File: src/rtl/sched_pkg.sv
// Shared encodings for the LabSO process scheduler: slot states, switch FSM
// states and the context-switch event types.
package sched_pkg;

  typedef enum logic [1:0] {
    SLOT_FREE    = 2'd0,
    SLOT_READY   = 2'd1,
    SLOT_RUNNING = 2'd2,
    SLOT_BLOCKED = 2'd3
  } slot_state_t;

  typedef enum logic [1:0] {
    ST_RUN,
    ST_SAVE,
    ST_SELECT,
    ST_RESTORE
  } sched_state_t;

  typedef enum logic [1:0] {
    EV_FINISH,
    EV_IO_TRAP,
    EV_PREEMPT
  } sched_event_t;

endpackage

File: src/rtl/rr_picker.sv
// Rotating-priority picker: first set bit of ready after start, wrapping,
// with start itself searched last. Bit 0 (the OS slot) is never picked.
module rr_picker #(
  parameter int unsigned NUM_PROC = 4,
  parameter int unsigned PIDW     = 2
) (
  input  logic [NUM_PROC-1:0] ready,
  input  logic [PIDW-1:0]     start,
  output logic [PIDW-1:0]     pick,
  output logic                found
);

  logic [NUM_PROC-1:0] cand;
  logic [PIDW-1:0]     idx;

  always_comb begin
    cand    = ready;
    cand[0] = 1'b0;
    pick    = '0;
    found   = 1'b0;
    idx     = '0;
    // NUM_PROC is a power of two, so truncating the sum is the modulo wrap
    for (int unsigned i = 1; i <= NUM_PROC; i++) begin
      idx = start + PIDW'(i);
      if (!found && cand[idx]) begin
        pick  = idx;
        found = 1'b1;
      end
    end
  end

endmodule

File: src/rtl/process_scheduler.sv
// Round-robin process scheduler: slot table (state + saved PC) and the
// RUN -> SAVE -> SELECT -> RESTORE context-switch sequencer.
module process_scheduler
  import sched_pkg::*;
#(
  parameter int unsigned           NUM_PROC    = 4,
  parameter int unsigned           PC_WIDTH    = 32,
  parameter logic [PC_WIDTH-1:0]   OS_ENTRY_PC = '0,
  localparam int unsigned          PIDW        = $clog2(NUM_PROC)
) (
  input  logic                clock,
  input  logic                reset,
  input  logic                preempt,
  input  logic                io_trap,
  input  logic                proc_finish,
  input  logic [PC_WIDTH-1:0] saved_pc,
  input  logic                io_done,
  input  logic [PIDW-1:0]     io_done_pid,
  input  logic                create_valid,
  input  logic [PIDW-1:0]     create_pid,
  input  logic [PC_WIDTH-1:0] create_pc,
  output logic                create_ack,
  output logic [PIDW-1:0]     current_pid,
  output logic                load_pc_valid,
  output logic [PC_WIDTH-1:0] load_pc,
  output logic                busy
);

  sched_state_t        state, state_next;
  slot_state_t         slot_st [NUM_PROC];
  logic [PC_WIDTH-1:0] slot_pc [NUM_PROC];

  logic [PIDW-1:0]     last_pid;
  logic [PIDW-1:0]     pick, pick_q;
  logic                found;
  logic [NUM_PROC-1:0] ready_vec;

  sched_event_t        ev_q, ev_next;
  logic                ev_latch;
  logic [PC_WIDTH-1:0] ev_pc_q;

  always_comb begin
    for (int unsigned i = 0; i < NUM_PROC; i++) begin
      ready_vec[i] = (slot_st[i] == SLOT_READY);
    end
  end

  rr_picker #(
    .NUM_PROC (NUM_PROC),
    .PIDW     (PIDW)
  ) u_picker (
    .ready (ready_vec),
    .start (last_pid),
    .pick  (pick),
    .found (found)
  );

  always_ff @(posedge clock) begin
    if (reset) state <= ST_RUN;
    else       state <= state_next;
  end

  always_comb begin
    state_next = state;
    ev_latch   = 1'b0;
    ev_next    = EV_PREEMPT;
    unique case (state)
      ST_RUN: begin
        if (current_pid != '0) begin
          if (proc_finish) begin
            ev_next  = EV_FINISH;
            ev_latch = 1'b1;
          end else if (io_trap) begin
            ev_next  = EV_IO_TRAP;
            ev_latch = 1'b1;
          end else if (preempt) begin
            ev_next  = EV_PREEMPT;
            ev_latch = 1'b1;
          end
          if (ev_latch) state_next = ST_SAVE;
        end else if (found) begin
          // OS has no context to save, go straight to selection
          state_next = ST_SELECT;
        end
      end
      ST_SAVE:    state_next = ST_SELECT;
      ST_SELECT:  state_next = ST_RESTORE;
      ST_RESTORE: state_next = ST_RUN;
      default:    state_next = ST_RUN;
    endcase
  end

  assign busy = (state != ST_RUN);

  // Create only hits FREE slots, io_done only BLOCKED ones, SAVE only the
  // RUNNING one and RESTORE only the READY pick, so the writes never collide.
  always_ff @(posedge clock) begin
    if (reset) begin
      for (int unsigned i = 0; i < NUM_PROC; i++) begin
        slot_st[i] <= SLOT_FREE;
        slot_pc[i] <= '0;
      end
      current_pid   <= '0;
      last_pid      <= '0;
      pick_q        <= '0;
      ev_q          <= EV_PREEMPT;
      ev_pc_q       <= '0;
      load_pc       <= '0;
      load_pc_valid <= 1'b0;
      create_ack    <= 1'b0;
    end else begin
      load_pc_valid <= 1'b0;
      create_ack    <= 1'b0;

      if (ev_latch) begin
        ev_q    <= ev_next;
        ev_pc_q <= saved_pc;
      end

      if (create_valid && create_pid != '0 && slot_st[create_pid] == SLOT_FREE) begin
        slot_st[create_pid] <= SLOT_READY;
        slot_pc[create_pid] <= create_pc;
        create_ack          <= 1'b1;
      end

      if (io_done && io_done_pid != '0 && slot_st[io_done_pid] == SLOT_BLOCKED) begin
        slot_st[io_done_pid] <= SLOT_READY;
      end

      unique case (state)
        ST_SAVE: begin
          unique case (ev_q)
            EV_FINISH: slot_st[current_pid] <= SLOT_FREE;
            EV_IO_TRAP: begin
              slot_st[current_pid] <= SLOT_BLOCKED;
              slot_pc[current_pid] <= ev_pc_q;
            end
            default: begin
              slot_st[current_pid] <= SLOT_READY;
              slot_pc[current_pid] <= ev_pc_q;
            end
          endcase
        end
        ST_SELECT: pick_q <= pick;
        ST_RESTORE: begin
          current_pid   <= pick_q;
          load_pc_valid <= 1'b1;
          if (pick_q != '0) begin
            slot_st[pick_q] <= SLOT_RUNNING;
            last_pid        <= pick_q;
            load_pc         <= slot_pc[pick_q];
          end else begin
            load_pc <= OS_ENTRY_PC;
          end
        end
        default: ;
      endcase
    end
  end

endmodule

File: config.mk
export PLATFORM = asap7
export DESIGN_NAME = process_scheduler
export DESIGN_NICKNAME = d
export VERILOG_FILES = /design/src/rtl/sched_pkg.sv /design/src/rtl/rr_picker.sv /design/src/rtl/process_scheduler.sv
export SDC_FILE = /design/constraint.sdc
export NUM_CORES = 1
export LEC_CHECK = 0
export BUFFER_PORTS_ARGS = -buffer_cell BUFx2_ASAP7_75t_R
export CELL_PAD_IN_SITES_DETAIL_PLACEMENT = 1
export CELL_PAD_IN_SITES_GLOBAL_PLACEMENT = 1
export CORE_UTILIZATION = 43
export CORNER = BC
export CTS_CLUSTER_SIZE = 25
export DETAILED_ROUTE_END_ITERATION = 7
export GPL_ROUTABILITY_DRIVEN = 0
export PLACE_DENSITY = 0.82
export SLEW_MARGIN = 20
export SYNTH_ARGS = -nofsm -noshare
export SYNTH_HDL_FRONTEND = slang
export SYNTH_SLANG_ARGS = --single-unit
File: constraint.sdc
# times in ps, capacitances in fF
create_clock -name clock -period 190 [get_ports clock]
set_input_delay 28.5 -clock clock [delete_from_list [all_inputs] [get_ports clock]]
set_output_delay 28.5 -clock clock [all_outputs]
set_load 10 [all_outputs]
File: asap7_excerpts/config.mk
# From asap7/config.mk (excerpt)
# A value set with ?= is a default, which the design's own settings replace.
export DONT_USE_CELLS          = *x1p*_ASAP7* *xp*_ASAP7*
export DONT_USE_CELLS          += SDF* ICG*
export MIN_ROUTING_LAYER       ?= M2
export MIN_CLK_ROUTING_LAYER   ?= M4
export MAX_ROUTING_LAYER       ?= M7
File: asap7_excerpts/tech.lef
# From asap7/lef/asap7_tech_1x_201209.lef (excerpt)
LAYER M2
  TYPE ROUTING ;
  DIRECTION HORIZONTAL ;
  WIDTH 0.018 ;
  PITCH 0.045 0.036 ;
END M2
LAYER M3
  TYPE ROUTING ;
  DIRECTION VERTICAL ;
  PITCH 0.036 ;
  WIDTH 0.018 ;
END M3
LAYER M4
  TYPE ROUTING ;
  DIRECTION HORIZONTAL ;
  PITCH 0.048 ;
  WIDTH 0.024 ;
END M4
LAYER M5
  TYPE ROUTING ;
  DIRECTION VERTICAL ;
  PITCH 0.048 ;
  WIDTH 0.024 ;
END M5
LAYER M6
  TYPE ROUTING ;
  DIRECTION HORIZONTAL ;
  PITCH 0.064 ;
  WIDTH 0.032 ;
END M6
LAYER M7
  TYPE ROUTING ;
  DIRECTION VERTICAL ;
  PITCH 0.064 ;
  WIDTH 0.032 ;
  TYPE ROUTING ;
  DIRECTION VERTICAL ;
END M7
# From asap7/lef/asap7sc7p5t_28_R_1x_220121a.lef (excerpt)
SITE asap7sc7p5t
  CLASS CORE ;
  SIZE 0.054 BY 0.270 ;
END asap7sc7p5t
File: asap7_excerpts/setRC.tcl
# From asap7/setRC.tcl (excerpt)
# Resistance in kohm and capacitance in fF, per um of wire. Final timing uses extracted values instead.
set_layer_rc -layer M2 -resistance 4.62311E-02 -capacitance 1.84542E-01
set_layer_rc -layer M3 -resistance 3.63251E-02 -capacitance 1.53955E-01
set_layer_rc -layer M4 -resistance 2.03083E-02 -capacitance 1.89434E-01
set_layer_rc -layer M5 -resistance 1.93005E-02 -capacitance 1.71593E-01
set_layer_rc -layer M6 -resistance 1.18619E-02 -capacitance 1.76146E-01
set_layer_rc -layer M7 -resistance 1.25311E-02 -capacitance 1.47030E-01
set_wire_rc -signal -resistance 3.23151E-02 -capacitance 1.73323E-01
set_wire_rc -clock -resistance 5.13971E-02 -capacitance 1.44549E-01
File: asap7_excerpts/cells.lib
/* An excerpt, not the whole library; the values are those that the flow read. Cells: for some kinds
   of gate, the type with the most total area after synthesis (run 1). It also covers part of the
   worst setup path after synthesis (run 1). Some of that path's arcs have their delay table, with
   only the index points near the path's slews and loads. Where several tables fit an arc's edges,
   the slowest sets its delay; tables that set no delay on this path are left out. Units and nominal
   conditions, the same in each file, are given once. Other cells, attributes and tables are
   omitted. */
/* asap7/lib/NLDM/asap7sc7p5t_AO_RVT_FF_nldm_211120.lib.gz */
library (asap7sc7p5t_AO_RVT_FF_nldm_211120) {
  delay_model : table_lookup;
  capacitive_load_unit (1,ff);
  leakage_power_unit : "1pW";
  time_unit : "1ps";
  voltage_unit : "1V";
  nom_temperature : 0;
  nom_voltage : 0.77;
  operating_conditions (PVT_0P77V_0C) {
    process : 1;
    temperature : 0;
    voltage : 0.77;
  }
  lu_table_template (delay_template_7x7_x1) {
    variable_1 : input_net_transition;
    variable_2 : total_output_net_capacitance;
  }
  cell (AOI21x1_ASAP7_75t_R) {
    area : 0.11664;
    pin (Y) {
      direction : output;
      function : "(!A1 * !B) + (!A2 * !B)";
      timing () {
        related_pin : "B";
        timing_sense : negative_unate;
        timing_type : combinational;
        when : "(A1 * !A2)";
        cell_fall (delay_template_7x7_x1) {
          index_1 ("20, 40, 80");
          index_2 ("1.44, 2.88, 5.76, 11.52");
          values ( \
            "10.2935, 13.6661, 19.081, 29.1646", \
            "13.1575, 17.6704, 24.6527, 35.6503", \
            "16.8531, 22.5878, 32.0359, 46.455" \
          );
        }
      }
    }
    pin (A1) {
      direction : input;
      capacitance : 1.23979;
    }
    pin (A2) {
      direction : input;
      capacitance : 1.08977;
    }
    pin (B) {
      direction : input;
      capacitance : 1.24162;
    }
  }
}
/* asap7/lib/NLDM/asap7sc7p5t_INVBUF_RVT_FF_nldm_220122.lib.gz */
library (asap7sc7p5t_INVBUF_RVT_FF_nldm_211120) {
  lu_table_template (delay_template_7x7_x1) {
    variable_1 : input_net_transition;
    variable_2 : total_output_net_capacitance;
  }
  cell (BUFx2_ASAP7_75t_R) {
    area : 0.0729;
    pin (Y) {
      direction : output;
      function : "A";
      timing () {
        related_pin : "A";
        timing_sense : positive_unate;
        timing_type : combinational;
        cell_rise (delay_template_7x7_x1) {
          index_1 ("20, 40, 80");
          index_2 ("5.76, 11.52");
          values ( \
            "23.4934, 31.2509", \
            "27.2907, 35.1222", \
            "32.3042, 40.0777" \
          );
        }
      }
    }
    pin (A) {
      direction : input;
      capacitance : 0.577042;
    }
  }
  cell (BUFx3_ASAP7_75t_R) {
    area : 0.08748;
    pin (Y) {
      direction : output;
      function : "A";
      timing () {
        related_pin : "A";
        timing_sense : positive_unate;
        timing_type : combinational;
        cell_fall (delay_template_7x7_x1) {
          index_1 ("40, 80, 160");
          index_2 ("5.76, 11.52");
          values ( \
            "26.0286, 30.9357", \
            "32.795, 37.8172", \
            "42.1467, 47.4446" \
          );
        }
      }
    }
    pin (A) {
      direction : input;
      capacitance : 0.693513;
    }
  }
}
/* asap7/lib/NLDM/asap7sc7p5t_OA_RVT_FF_nldm_211120.lib.gz */
library (asap7sc7p5t_OA_RVT_FF_nldm_211120) {
  lu_table_template (delay_template_7x7_x1) {
    variable_1 : input_net_transition;
    variable_2 : total_output_net_capacitance;
  }
  cell (OA211x2_ASAP7_75t_R) {
    area : 0.11664;
    leakage_power () {
      value : 109.87;
    }
    pin (Y) {
      direction : output;
      function : "(A1 * B * C) + (A2 * B * C)";
      timing () {
        related_pin : "A2";
        timing_sense : positive_unate;
        timing_type : combinational;
        cell_rise (delay_template_7x7_x1) {
          index_1 ("20, 40, 80");
          index_2 ("1.44, 2.88, 5.76");
          values ( \
            "22.9453, 25.7867, 30.5321", \
            "27.1119, 30.025, 34.8583", \
            "32.6219, 35.5712, 40.3539" \
          );
        }
      }
    }
    pin (A1) {
      direction : input;
      capacitance : 0.541166;
    }
    pin (A2) {
      direction : input;
      capacitance : 0.570419;
    }
    pin (B) {
      direction : input;
      capacitance : 0.437017;
    }
    pin (C) {
      direction : input;
      capacitance : 0.447261;
    }
  }
}
/* asap7/lib/NLDM/asap7sc7p5t_SIMPLE_RVT_FF_nldm_211120.lib.gz */
library (asap7sc7p5t_SIMPLE_RVT_FF_nldm_250407) {
  lu_table_template (delay_template_7x7) {
    variable_1 : input_net_transition;
    variable_2 : total_output_net_capacitance;
  }
  cell (NAND2x1_ASAP7_75t_R) {
    area : 0.08748;
    pin (Y) {
      direction : output;
      function : "(!A) + (!B)";
      timing () {
        related_pin : "A";
        timing_sense : negative_unate;
        timing_type : combinational;
        cell_rise (delay_template_7x7) {
          index_1 ("10, 20, 40, 80");
          index_2 ("0.72, 1.44, 2.88, 5.76");
          values ( \
            "9.39398, 11.4082, 15.3268, 23.0008", \
            "12.2943, 14.6909, 18.764, 26.4519", \
            "16.4925, 19.5726, 24.8797, 33.49", \
            "22.6271, 26.6672, 33.6571, 44.9163" \
          );
        }
      }
      timing () {
        related_pin : "B";
        timing_sense : negative_unate;
        timing_type : combinational;
        cell_rise (delay_template_7x7) {
          index_1 ("5, 10, 20, 40");
          index_2 ("5.76, 11.52");
          values ( \
            "19.9626, 35.14", \
            "21.6295, 36.8554", \
            "25.0184, 40.2995", \
            "31.8865, 47.2529" \
          );
        }
      }
    }
    pin (A) {
      direction : input;
      capacitance : 1.07898;
    }
    pin (B) {
      direction : input;
      capacitance : 1.08055;
    }
  }
  cell (OR3x1_ASAP7_75t_R) {
    area : 0.08748;
    cell_leakage_power : 72.8067;
    leakage_power () {
      value : 72.8067;
    }
    pin (Y) {
      direction : output;
      function : "(A) + (B) + (C)";
    }
    pin (A) {
      direction : input;
      capacitance : 0.653695;
    }
    pin (B) {
      direction : input;
      capacitance : 0.613187;
    }
    pin (C) {
      direction : input;
      capacitance : 0.646268;
    }
  }
}
/* asap7/lib/NLDM/asap7sc7p5t_SEQ_RVT_FF_nldm_220123.lib */
library (asap7sc7p5t_SEQ_RVT_FF_nldm_220123) {
  lu_table_template (delay_template_7x7) {
    variable_1 : input_net_transition;
    variable_2 : total_output_net_capacitance;
  }
  cell (DFFHQNx1_ASAP7_75t_R) {
    area : 0.2916;
    leakage_power () {
      value : 150.698;
    }
    pin (QN) {
      direction : output;
      function : "IQN";
      timing () {
        related_pin : "CLK";
        timing_sense : non_unate;
        timing_type : rising_edge;
        cell_fall (delay_template_7x7) {
          index_1 ("5, 10, 20");
          index_2 ("2.88, 5.76, 11.52, 23.04");
          values ( \
            "41.5655, 50.4255, 65.2031, 92.4605", \
            "43.095, 51.954, 66.7169, 93.9906", \
            "45.8049, 54.6668, 69.46, 96.7046" \
          );
        }
      }
    }
    pin (CLK) {
      direction : input;
      capacitance : 0.52201;
    }
    pin (D) {
      direction : input;
      capacitance : 0.62135;
    }
    ff (IQN,IQNN) {
      clocked_on : "CLK";
      next_state : "!D";
    }
  }
}
Word-level counts from Yosys, hierarchy flattened
Memory sizes are Yosys's and may differ from the RTL's. A register that Yosys moved wholly into a read port is not among the register bits.
Index checks and enable logic that the tools add are counted.
{"block": "totals", "wordCells": 138, "mem_bits_rw": 136, "ff_bits": 76, "mem_count": 2, "latchBits": 0, "mem_bits_ro": 0}
{"name": "slot_pc", "words": 4, "width": 32, "rd": 1, "rd_ports_with_merged_regs": 1, "write_ports": 4, "line_no": "process_scheduler.sv:31", "text": "logic [PC_WIDTH-1:0] slot_pc [NUM_PROC];"}
{"name": "slot_st", "words": 4, "width": 2, "rd": 5, "rd_ports_with_merged_regs": 0, "write_ports": 4, "line_no": "process_scheduler.sv:30", "text": "slot_state_t slot_st [NUM_PROC];"}
{"block": "op_classes", "reduce_logical": 27, "add_sub_neg": 3, "mul": 0, "eq_ne": 10, "shifts": 0, "muxes": 80, "n_bitwise": 3, "magnitude_cmp": 4, "n_div": 0}
{"operator": "32-bit 2-to-1 mux", "count": 4}
{"operator": "32-bit OR reduction", "count": 2}
{"operator": "2-bit 2-to-1 mux", "count": 25}
{"operator": "1-bit 2-to-1 mux", "count": 46}
{"operator": "2-bit by 3-bit less-than comparator with 1-bit output, second input constant", "count": 4}
{"operator": "2-bit by 1-bit equality test with 1-bit output, second input constant", "count": 5}
{"operator": "2-bit nonzero test", "count": 5}
{"operator": "2-bit OR reduction", "count": 5}
{"operator": "1-bit binary-select mux with 2-bit select", "count": 4}
{"operator": "2-bit one-hot mux with 4 select lines", "count": 1}
{"operator": "1-bit logical AND", "count": 7}
{"operator": "2-bit equality test, second input constant", "count": 3}
{"operator": "2-bit zero test", "count": 3}
{"operator": "3-bit != test, second input constant", "count": 2}
{"operator": "2-bit adder, second input constant", "count": 2}
{"operator": "2-bit AND reduction", "count": 2}
{"operator": "1-bit zero test", "count": 3}
{"operator": "1-bit OR", "count": 3}
{"operator": "2-bit by 1-bit adder with 2-bit output, second input constant", "count": 1}

Longest topological paths before layout
Gate-level depths: netlist (run 1).
An unclocked memory read counts as a cell.
{"block": "depth", "ltp_word": 17, "ltp_mapped": 8, "mapped_depth_nobuf": 5}

By module
A second synthesis (run 1) with hierarchy kept.
{"block": "unflattened", "cells_unflattened": 1212, "hier_area_um2": 154.358}
{"module": "process_scheduler", "cells_per_inst": 1204, "area_each_um2": 153.527, "instances": 1, "seq_area_each_um2": 62.402}
{"module": "rr_picker", "cells_per_inst": 8, "area_each_um2": 0.831, "instances": 1, "seq_area_each_um2": 0.000}

Worst setup path before layout (run 1)
No wires, ideal clock.
{"block": "synth_timing", "path_kind": "reg-to-reg", "from": "register state[0]", "to": "register ev_pc_q[10]", "required_ps": 174.8, "arrival_time_ps": 227.4, "setup_ps": 15.2, "synth_period_minus_slack_ps": 242.6, "path_stages_with_launch": 8, "slack_ps": -52.6, "path_cell_list": "DFFHQNx1 BUFx3 NAND2x1 AOI21x1 NAND2x1 BUFx3 BUFx2 OA211x2"}
{"block": "synth_via", "elab_chain_cells": 2}
{"element": "start, declared", "line_no": "process_scheduler.sv:29", "text": "sched_state_t state, state_next;"}
{"element": "start signal, assigned", "line_no": "process_scheduler.sv:60", "text": "else state <= state_next;"}
{"element": "2-bit zero test", "line_no": "process_scheduler.sv:67", "text": "unique case (state)"}
{"element": "1-bit 2-to-1 mux", "line_no": "process_scheduler.sv:67"}
{"element": "end signal, assigned", "line_no": "process_scheduler.sv:117", "text": "ev_pc_q <= saved_pc;"}
{"element": "end, declared", "line_no": "process_scheduler.sv:40", "text": "logic [PC_WIDTH-1:0] ev_pc_q;"}
No other way between the ends.
A chain may end at the register's enable or synchronous reset.

The excerpt's cells in the synthesized netlist (run 1)
{"cell": "DFFHQNx1", "count": 212, "total_area_um2": 61.819}
{"cell": "OA211x2", "count": 131, "total_area_um2": 15.280}
{"cell": "OR3x1", "count": 101, "total_area_um2": 8.835}
{"cell": "BUFx2", "count": 120, "total_area_um2": 8.748}
{"cell": "AOI21x1", "count": 71, "total_area_um2": 8.281}
{"cell": "NAND2x1", "count": 79, "total_area_um2": 6.911}
{"cell": "BUFx3", "count": 6, "total_area_um2": 0.525}
{"cell": "other types (26)", "count": 516, "total_area_um2": 43.055}
{"cell": "total", "count": 1236, "total_area_um2": 153.454}

Worst setup path after synthesis (run 1), arc by arc
No wires, ideal clock.
{"block": "synth_path_start", "path_kind": "reg-to-reg", "launch_clock_arrival_ps": 0.0}
{"cell": "DFFHQNx1", "pins": "CLK -> QN", "edges": "rise -> fall", "input_slew_ps": 0.0, "output_load_fF": 6.33, "arc_delay_ps": 50.4, "t_out_ps": 50.4}
{"cell": "BUFx3", "pins": "A -> Y", "edges": "fall -> fall", "input_slew_ps": 40.8, "output_load_fF": 6.45, "arc_delay_ps": 26.8, "t_out_ps": 77.1}
{"cell": "NAND2x1", "pins": "B -> Y", "edges": "fall -> rise", "input_slew_ps": 14.9, "output_load_fF": 11.24, "arc_delay_ps": 37.8, "t_out_ps": 114.9}
{"cell": "AOI21x1", "pins": "B -> Y", "edges": "rise -> fall", "input_slew_ps": 71.9, "output_load_fF": 3.16, "arc_delay_ps": 22.5, "t_out_ps": 137.4}
{"cell": "NAND2x1", "pins": "A -> Y", "edges": "fall -> rise", "input_slew_ps": 28.9, "output_load_fF": 2.42, "arc_delay_ps": 20.0, "t_out_ps": 157.4}
{"cell": "BUFx3", "pins": "A -> Y", "edges": "rise -> rise", "input_slew_ps": 23.9, "output_load_fF": 8.69, "arc_delay_ps": 23.8, "t_out_ps": 181.2}
{"cell": "BUFx2", "pins": "A -> Y", "edges": "rise -> rise", "input_slew_ps": 20.7, "output_load_fF": 6.35, "arc_delay_ps": 24.4, "t_out_ps": 205.7}
{"cell": "OA211x2", "pins": "A2 -> Y", "edges": "rise -> rise", "input_slew_ps": 21.9, "output_load_fF": 0.62, "arc_delay_ps": 21.7, "t_out_ps": 227.4}
{"block": "synth_capture", "arrival_time_ps": 227.4, "required_ps": 174.8, "slack_ps": -52.6}

==> results of run 1 <==
[state kept, by name, indices dropped and copies added, names as in the netlist, named ones only]
register       count
ev_q               2
ev_pc_q           32
load_pc_valid      1
pick_q             2
state              2
create_ack         1
load_pc           32
slot_st            6
current_pid        2
slot_pc          128
last_pid           2
[repair_timing]
action,in CTS,in global routing
endpoints found under the hold margin,133,8
resized for setup,70,30
setup buffers,17,16
pin swaps,43,26
cloned,12,4
endpoints found under the setup margin,139,171
hold buffers,174,6
[layer usage]
layer | up-vias | routed length (microns) | global-route usage (%)
M4 | 113 | 436 | 1.99
M6 | 0 | 0 | 0
M2 | 7024 | 1650 | 27.1
M7 | - | 0 | 0
M3 | 779 | 2200 | 24.6
M1 | 4832 | - | -
M5 | 0 | 97 | 1.89
[cell usage in the layout (no fill, tap or decap), types with 4 or more instances in the layout]
master,count
AND2x2,39
AND4x1,5
AO21x1,71
AO32x1,35
AOI21x1,71
BUFx12f,8
BUFx2,294
BUFx3,61
BUFx4f,13
BUFx6f,57
BUFx8,24
DFFHQNx1,208
DFFHQNx2,4
INVx1,185
NAND2x1,73
NAND2x2,7
NOR2x1,10
NOR2x2,28
OA211x2,131
OA21x2,39
OAI21x1,34
OAI22x1,33
OR3x1,101
[synthesized netlist by cell type]
cell / instances / area (sq um)
OR5x2: 1 / 0.131
AND3x1: 5 / 0.437
AND2x2: 39 / 3.41
AOI211x1: 1 / 0.175
AO221x1: 1 / 0.146
DFFHQNx1: 212 / 61.8
OA211x2: 131 / 15.3
OR2x2: 2 / 0.175
OA21x2: 39 / 3.98
OR3x1: 101 / 8.84
OA22x2: 1 / 0.146
BUFx2: 120 / 8.75
BUFx6f: 7 / 1.02
OAI21x1: 34 / 3.97
INVx2: 2 / 0.117
OR5x1: 1 / 0.117
NOR2x1: 38 / 3.32
AND4x1: 6 / 0.612
NAND3x1: 3 / 0.481
INVx1: 186 / 8.14
OR4x1: 2 / 0.204
AOI22x1: 1 / 0.146
AO32x1: 36 / 4.20
AOI21x1: 71 / 8.28
NAND2x1: 79 / 6.91
BUFx4f: 1 / 0.117
OAI22x1: 33 / 4.81
MAJx2: 1 / 0.131
NOR3x2: 1 / 0.292
AO21x1: 71 / 6.21
AND5x1: 3 / 0.350
BUFx3: 6 / 0.525
OA31x2: 1 / 0.219
[kinds of logic after synthesis]
group,Yosys count
AO/OA/AOI/OAI,420
buffers and inverters,322
adder cells (fa/ha/maj),1
flip-flops,212
AND/OR/NAND/NOR,281
[final timing paths]
kind	from	end	cells after the start
setup / recovery	state[0]$_SDFFE_PP0P_	slot_pc[1][10]$_DFFE_PP_	8
hold / removal	create_pc[0]	slot_pc[1][0]$_DFFE_PP_	5
hold reg to reg	load_pc[4]$_SDFFE_PP0P_	load_pc[4]$_SDFFE_PP0P_	1
setup reg to reg	state[0]$_SDFFE_PP0P_	slot_pc[1][10]$_DFFE_PP_	8
[worst register-to-register path, stage by stage, from the launching register on]
cell	delay [ps]
DFFHQNx2	45
BUFx6f	19
OR4x1	29
AOI22x1	16
BUFx3	20
OR4x1	18
NOR2x1	18
BUFx6f	24
AOI21x1	22
[cell type report]
cell class              count  share of cell area (%)
clock buffers              47                    3.57
flip-flops and latches    212                    31.9
multi-input cells         703                    38.9
clock inverters             1                  0.0376
repair buffers            417                    19.2
well taps                 138                    2.08
inverters                 188                    4.29
[power breakdown]
group	switching, mW	internal (mW)	total (mW)
combinational	0.320	0.334	0.654
sequential	0.0360	1.75	1.79
clock	0.641	0.894	1.53
[stage by stage]
step           instances  cell area [sq um]  setup TNS [ps]  total power, mW  hold WS [ps]
2_1_floorplan       1236                156           -1026             2.25          34.4
3_3_place_gp        1436                166           -1553             2.36          35.3
3_5_place_dp        1436                166           -1954             2.37          35.5
4_1_cts             1685                191           -1836             3.95        0.0102
5_1_grt             1706                194           -3208             4.06         0.397
6_report            1706                194           -2693             3.97          2.69
==> results.sh, run 1 <==
export IMPL_hold_viol_final=0
export IMPL_crit_arrival_ps=283
export IMPL_finalWorstPathRequiredPeriod_ps=222
export IMPL_synth_ff_latch_count=212
export IMPL_hold_path_class="input port to flop"
export IMPL_drv_slew=0
export IMPL_powerDensity_mw_per_mm2=20500
export IMPL_port_buffers=111
export IMPL_drive_gt1_share_pct=46.4
export IMPL_ioPinCount=112
export IMPL_syn2layout_area_growth_pct=26.3
export IMPL_clkTransAtPathRegs_ps=13
export IMPL_synth_fa_ha_area_share_pct=0.0855
export IMPL_initialDrtViolationCount=356
export IMPL_synth_area_sq_um=153
export IMPL_synthXorXnorAreaFrac_pct=0
export IMPL_skew_ps=4.85
export IMPL_syn_area_per_cell_sq_um=0.124
export IMPL_worst_setup_path_end_kind="flop"
export IMPL_dp_hpwl_mm=2.61
export IMPL_p_leak_nw=136
export IMPL_rows=69
export IMPL_slowest_stage="DFFHQNx2"
export IMPL_ir_drop_mv=5.83
export IMPL_grt_overflow=0
export IMPL_setup_ws_ps=-31.7
export IMPL_cts_tree="done"
export IMPL_firstDrtPassIters=4
export IMPL_multi_input_area_sq_um=75.5
export IMPL_clock_sinks=212
export IMPL_synth_compound_area_share_pct=31.0
export IMPL_die_w_microns=20.9
export IMPL_clock_latency_ps=73
export IMPL_place_ws_ps=-22.5
export IMPL_required_ps=251
export IMPL_first_global_vias=12118
export IMPL_grt_pass1_wl_mm=6.44
export IMPL_relSlewSlack_pct=65.6
export IMPL_core_sq_um=351
export IMPL_crit_path_max_fanout=16
export IMPL_rrSetupSlack_ps=-32
export IMPL_h_tree_depth=1
export IMPL_rsz0062_at_grt="true"
export IMPL_num_nets_final=1623
export IMPL_postRouteAntennaNets=0
export IMPL_worstPathCellList="BUFx6f -> OR4x1 -> AOI22x1 -> BUFx3 -> OR4x1 -> NOR2x1 -> BUFx6f -> AOI21x1"
export IMPL_synth_comb_area_leader="compound AO/OA/AOI/OAI gates"
export IMPL_cap_violations=0
export IMPL_seq_area_sq_um=61.9
export IMPL_floorplan_die_area_sq_um=436
export IMPL_seq_area_frac_synth_pct=40.3
export IMPL_cts_root_buf="BUFx4"
export IMPL_post_route_util_pct=55.2
export IMPL_via_count=12748
export IMPL_status="complete, but fails checks"
export IMPL_start_kind="flop"
export IMPL_final_period_utilization_pct=117
export IMPL_synth_cell_type_count=33
export IMPL_syn_inst=1236
export IMPL_setup_viol=145
export IMPL_syn_nets=1311
export IMPL_initial_core_util_pct=43.7
export IMPL_grt_max_degree=65
export IMPL_totalWireLength_mm=4.39
export IMPL_worstMarginPinSlew_ps=110
export IMPL_crit_type="flop to flop"
export IMPL_slowest_delay_ps=45
export IMPL_diodes=0
export IMPL_max_clock_path_buffers=3
export IMPL_wl_per_cell_microns=2.57
export IMPL_critPathTopFamily="simple AND/OR/NAND/NOR gates"
export IMPL_n_fill_cell=2519
export IMPL_grt_total_usage_pct=11.5
export IMPL_routed_via_density=7.47
export IMPL_violations="setup timing"
export IMPL_fmax_mhz=4510
export IMPL_synthSimpleGateAreaFrac_pct=16.5
export IMPL_crit_buf_inv=3
export IMPL_yosysWarnings=1
export IMPL_cts_inserted_buffers=26
export IMPL_die_h_microns=20.9
export IMPL_drc_errors=0
Power figures use the tool's default switching activity.
==> inputs of run 2 (changes only) <==
==> constraint.sdc (replaced) <==
# times in ps, capacitances in fF
create_clock -name clock -period 180 [get_ports clock]
set_input_delay 27 -clock clock [delete_from_list [all_inputs] [get_ports clock]]
set_output_delay 27 -clock clock [all_outputs]
set_load 10 [all_outputs]
==> run 2 against run 1 <==
  * The flow still finishes with violations (setup timing)
  * Clock skew up 0.69 ps
  * Fmax up 0.84%
  * Die area unchanged
  * Setup slack worse by 8.2 ps
  * Highest routed layer unchanged
==> results.sh, run 2 (same netlist as run 1, synthesis figures left out) <==
export IMPL_totalWireLength_mm=4.45
export IMPL_floorplan_die_area_sq_um=436
export IMPL_cts_inserted_buffers=26
export IMPL_clkTransAtPathRegs_ps=12
export IMPL_wl_per_cell_microns=2.57
export IMPL_worst_setup_path_end_kind="flop"
export IMPL_status="complete, but fails checks"
export IMPL_h_tree_depth=1
export IMPL_use_m2_pct=27.7
export IMPL_max_clock_path_buffers=3
export IMPL_setup_viol=180
export IMPL_clock_latency_ps=75
export IMPL_regMostFlops="slot_pc"
export IMPL_rsz0062_at_grt="true"
export IMPL_grtUsagem3_pct=24.7
export IMPL_slowest_delay_ps=52
export IMPL_grt_total_usage_pct=11.8
export IMPL_grt_max_degree=60
export IMPL_diodes=0
export IMPL_clkPwrFrac_pct=39.6
export IMPL_sw_frac_of_total_pct=24.9
export IMPL_violations="setup timing"
export IMPL_n_fill_cell=2477
export IMPL_core_sq_um=351
export IMPL_via_count=13041
export IMPL_top_regs="slot_pc x128, ev_pc_q x32, load_pc x32"
export IMPL_worstPathCellList="BUFx6f -> BUFx3 -> OA31x2 -> OR5x2 -> BUFx6f -> OA211x2 -> AOI21x1"
export IMPL_largest_reg_flops=128
export IMPL_postRouteAntennaNets=0
export IMPL_finalWorstPathRequiredPeriod_ps=220
export IMPL_final_common_cell="BUFx2"
export IMPL_initial_core_util_pct=43.7
export IMPL_mostFrequentLayoutCells="BUFx2 (255), DFFHQNx1 (208), INVx1 (185), OA211x2 (131), BUFx3 (106)"
export IMPL_setup_ws_ps=-39.9
export IMPL_whs_ps=4.34
export IMPL_firstDrtPassIters=4
export IMPL_first_global_vias=12141
export IMPL_drc_errors=0
export IMPL_powerDensity_mw_per_mm2=21500
export IMPL_hold_viol_final=0
export IMPL_place_ws_ps=-26.7
export IMPL_ir_drop_mv=6.17
export IMPL_finalPower_mw=4.29
export IMPL_relSlewSlack_pct=69.7
export IMPL_skew_ps=5.54
export IMPL_required_ps=242
export IMPL_crit_path_frequent_cell="BUFx6f"
export IMPL_crit_path_max_fanout=12
export IMPL_critPathTopFamily="compound AO/OA/AOI/OAI gates"
export IMPL_seq_power_share_pct=44.0
export IMPL_grt_busiest_layer="M2"
export IMPL_cap_violations=0
export IMPL_syn2layout_area_growth_pct=30.2
export IMPL_rows=69
export IMPL_slowest_stage="OR5x2"
export IMPL_final_period_utilization_pct=122
export IMPL_crit_type="flop to flop"
export IMPL_grt_overflow=0
export IMPL_routed_via_density=7.52
export IMPL_switching_power_mw=1.07
export IMPL_port_buffers=111
export IMPL_crit_buf_inv=3
export IMPL_initialDrtViolationCount=319
export IMPL_cts_root_buf="BUFx4"
export IMPL_drive_gt1_share_pct=47.8
export IMPL_fin_setup_tns_ps=-4520
export IMPL_start_kind="flop"
export IMPL_num_nets_final=1652
export IMPL_dp_hpwl_mm=2.68
export IMPL_fmax_mhz=4550
export IMPL_p_int_mw=3.22
export IMPL_hold_path_class="input port to flop"
export IMPL_ioPinCount=112
export IMPL_drv_slew=0
export IMPL_grt_pass1_wl_mm=6.56
export IMPL_die_h_microns=20.9
export IMPL_p_leak_nw=147
export IMPL_die_w_microns=20.9
export IMPL_crit_arrival_ps=282
export IMPL_clock_sinks=212
export IMPL_use_m4_pct=2.41
export IMPL_worstMarginPinSlew_ps=97.0
export IMPL_cts_tree="done"
export IMPL_combPwrFrac_pct=16.5
-- run 2: cell types whose count changed in the layout (fill, tap and decap cells not counted), sizes merged --
cell / previous run / this run
BUF: 464 / 493
-- run 2: layout make-up --
| cell class | instances | area (sq um) | share of cell area, % |
|---|---|---|---|
| clock buffers | 47 | 7.26 | 3.63 |
| clock inverters | 1 | 0.0729 | 0.0365 |
| inverters | 188 | 8.33 | 4.17 |
| multi-input cells | 703 | 75.8 | 38.0 |
| flip-flops and latches | 212 | 61.9 | 31.0 |
| well taps | 138 | 4.02 | 2.01 |
| repair buffers | 446 | 42.4 | 21.2 |
-- run 2: path summary, 6_finish.rpt --
path	from	to	slack, ps	depth (start not counted)
max	state[1]$_SDFFE_PP0P_	slot_pc[1][21]$_DFFE_PP_	-40	7
min	create_valid	slot_st[3][1]$_SDFFCE_PN0P_	4	5
max reg2reg	state[1]$_SDFFE_PP0P_	slot_pc[1][21]$_DFFE_PP_	-40	7
min reg2reg	load_pc[5]$_SDFFE_PP0P_	load_pc[5]$_SDFFE_PP0P_	35	1
-- run 2: worst register-to-register path, delay by kind of cell (launching register included) --
family / cells / stage delay (ps)
flops: 1 / 38
buf+inv: 3 / 54
simple gates: 1 / 52
compound gates: 3 / 64
-- run 2: through the flow --
stage / std cells / util, % / cell area [sq um]
detailed placement: 1457 / 47.9 / 168
global placement: 1457 / 47.9 / 168
global route: 1735 / 56.9 / 200
finish: 1735 / 56.9 / 200
CTS: 1701 / 55.2 / 194
floorplan: 1236 / - / 156
-- run 2: repair_timing --
action | in CTS | in global routing
hold buffers | 171 | 0
resized for setup | 98 | 73
cloned | 13 | 8
endpoints found under the setup margin | 190 | 232
pin swaps | 19 | 34
endpoints found under the hold margin | 137 | 0
setup buffers | 13 | 29
-- run 2: metal layers --
layer	wire length, microns	share of wire, %	vias to the layer above
M1	-	-	4890
M2	1640	37	7202
M3	2230	50	839
M4	476	11	110
M5	106	2.4	0
M6	0	0	0
M7	0	0	-
-- run 2: power by group through the flow --
stage / sequential (mW) / combinational [mW] / clock (mW)
4_1_cts: 1.89 / 0.677 / 1.70
2_1_floorplan: 1.93 / 0.451 / 0
3_5_place_dp: 1.94 / 0.570 / 0
5_1_grt: 1.89 / 0.731 / 1.75
3_3_place_gp: 1.94 / 0.564 / 0
6_report: 1.89 / 0.707 / 1.70
==> inputs of run 3 (changes only) <==
--- a/config.mk
+++ b/config.mk
@@ -14,6 +14,7 @@
 export DETAILED_ROUTE_END_ITERATION = 7
 export GPL_ROUTABILITY_DRIVEN = 0
 export PLACE_DENSITY = 0.82
+export REMOVE_ABC_BUFFERS = 1
 export SLEW_MARGIN = 20
 export SYNTH_ARGS = -nofsm -noshare
 export SYNTH_HDL_FRONTEND = slang
==> run 3 against run 2 <==
  * First-iteration DRC count increased by 4.7%
  * The run still ends with setup timing unresolved
  * Clock skew fell by 0.71 ps
  * Combinational power grew 1%
  * Setup slack got worse by 0.50 ps
  * Final area shrank 1.0%
  * Sequential cell count did not move
  * Cell count down 0.40%
  * Global-route usage increased by 0.51 points
==> results.sh, run 3 (same netlist as run 1, synthesis figures left out) <==
export IMPL_status="complete, but fails checks"
export IMPL_violations="setup timing"
export IMPL_grt_max_degree=54
export IMPL_required_ps=242
export IMPL_cap_violations=0
export IMPL_wl_per_cell_microns=2.72
export IMPL_postRouteAntennaNets=0
export IMPL_dp_hpwl_mm=2.68
export IMPL_powerDensity_mw_per_mm2=20600
export IMPL_worst_setup_path_end_kind="flop"
export IMPL_cts_tree="done"
export IMPL_relSlewSlack_pct=69.0
export IMPL_drive_gt1_share_pct=46.9
export IMPL_finalPower_mw=4.08
export IMPL_clock_sinks=212
export IMPL_mostFrequentLayoutCells="BUFx2 (253), DFFHQNx1 (210), INVx1 (185), OA211x2 (131), BUFx3 (112)"
export IMPL_design_area_sq_um=198
export IMPL_regMostFlops="slot_pc"
export IMPL_core_sq_um=351
export IMPL_floorplan_die_area_sq_um=436
export IMPL_syn2layout_area_growth_pct=28.8
export IMPL_worstMarginPinSlew_ps=99.3
export IMPL_drv_slew=0
export IMPL_largest_reg_flops=128
export IMPL_skew_ps=4.82
export IMPL_crit_type="flop to flop"
export IMPL_p_int_mw=3.02
export IMPL_crit_path_max_fanout=12
export IMPL_cts_root_buf="BUFx4"
export IMPL_grt_busiest_layer="M2"
export IMPL_top_regs="slot_pc x128, ev_pc_q x32, load_pc x32"
export IMPL_num_nets_final=1650
export IMPL_clock_latency_ps=74
export IMPL_hold_path_class="input port to flop"
export IMPL_grtUsagem3_pct=26.9
export IMPL_ioPinCount=112
export IMPL_routed_via_density=7.58
export IMPL_setup_ws_ps=-40.4
export IMPL_rsz0062_at_grt="true"
export IMPL_switching_power_mw=1.06
export IMPL_crit_arrival_ps=282
export IMPL_use_m4_pct=2.80
export IMPL_clkPwrFrac_pct=36.2
export IMPL_setup_viol=165
export IMPL_p_leak_nw=145
export IMPL_rows=69
export IMPL_port_buffers=111
export IMPL_use_m2_pct=27.7
export IMPL_n_fill_cell=2480
export IMPL_grt_pass1_wl_mm=6.80
export IMPL_firstDrtPassIters=4
export IMPL_grt_total_usage_pct=12.3
export IMPL_fmax_mhz=4540
export IMPL_seq_area_sq_um=61.8
export IMPL_dpl_instance_area_sq_um=166
export IMPL_die_h_microns=20.9
export IMPL_cts_inserted_buffers=26
export IMPL_die_w_microns=20.9
export IMPL_ir_drop_mv=5.59
export IMPL_initialDrtViolationCount=334
export IMPL_sw_frac_of_total_pct=25.9
export IMPL_totalWireLength_mm=4.71
export IMPL_initial_core_util_pct=43.7
export IMPL_diodes=0
export IMPL_multi_input_area_sq_um=75.2
export IMPL_hold_viol_final=0
export IMPL_start_kind="flop"
export IMPL_max_clock_path_buffers=3
export IMPL_finalWorstPathRequiredPeriod_ps=220
export IMPL_h_tree_depth=1
export IMPL_final_common_cell="BUFx2"
export IMPL_via_count=13101
export IMPL_drc_errors=0
export IMPL_place_ws_ps=-32.0
export IMPL_combPwrFrac_pct=17.6
export IMPL_final_period_utilization_pct=122
export IMPL_grt_overflow=0
export IMPL_first_global_vias=12500
export IMPL_clkTransAtPathRegs_ps=12
export IMPL_seq_power_share_pct=46.2
run 3: cell count changes in the layout (fill, tap and decap cells not counted), moves of 3 or more:
cell	delta
BUFx12	-3
BUFx3	+6
NOR2x1	+8
BUFx6f	-14
NOR2x2	-8
BUFx12f	+5
run 3: power groups by stage:
stage,Clock [mW],Sequential [mW],Combinational (mW)
3_3_place_gp,0,1.94,0.558
4_1_cts,1.47,1.88,0.679
6_report,1.48,1.88,0.716
3_5_place_dp,0,1.94,0.563
5_1_grt,1.53,1.89,0.739
2_1_floorplan,0,1.97,0.367
run 3: what timing repair did:
action                                  CTS  global route
endpoints found under the setup margin  175           234
hold buffers                            169             0
gates resized for setup                  99            90
gates cloned                             17             6
pin swaps                                36            39
setup buffers                            22            30
hold endpoints to repair                135             0
run 3: final cells by class:
type / instances / area share, %
clock buffers: 41 / 2.99
multi-input cells: 703 / 38.0
inverters: 188 / 4.18
flip-flops and latches: 212 / 31.3
well taps: 138 / 2.04
repair buffers: 444 / 21.4
clock inverters: 2 / 0.0738
run 3: worst paths after layout:
check                                start                  endpoint  slack, ps  cells after the start
hold reg to reg   load_pc[10]$_SDFFE_PP0P_  load_pc[10]$_SDFFE_PP0P_         34                      1
hold / removal               create_pc[18]  slot_pc[3][18]$_DFFE_PP_          5                      5
setup reg to reg     state[1]$_SDFFE_PP0P_  slot_pc[1][19]$_DFFE_PP_        -40                      8
setup / recovery     state[1]$_SDFFE_PP0P_  slot_pc[1][19]$_DFFE_PP_        -40                      8
run 3: through the flow:
stage	util [%]	setup TNS [ps]	cells	hold slack, ps
2_1_floorplan	-	-30795	1102	21.7
3_3_place_gp	47.3	-3667	1450	35.3
3_5_place_dp	47.3	-4135	1450	35.5
4_1_cts	54.6	-3172	1700	2.94
5_1_grt	56.3	-4893	1728	3.75
6_report	56.3	-3988	1728	4.88
run 3: routing by layer:
layer  wire length [microns]  up-vias
M7                         0        -
M6                         0        0
M5                       123        6
M4                       576      139
M3                      2400      979
M2                      1600     7096
M1                         -     4881
run 3: worst max-delay path, cell delays in order (launching register included):
cell	delay [ps]
DFFHQNx1	39
BUFx6f	16
BUFx6f	13
NAND2x2	6
OA31x2	23
OR5x2	44
BUFx6f	20
OA211x2	31
AOI21x1	10
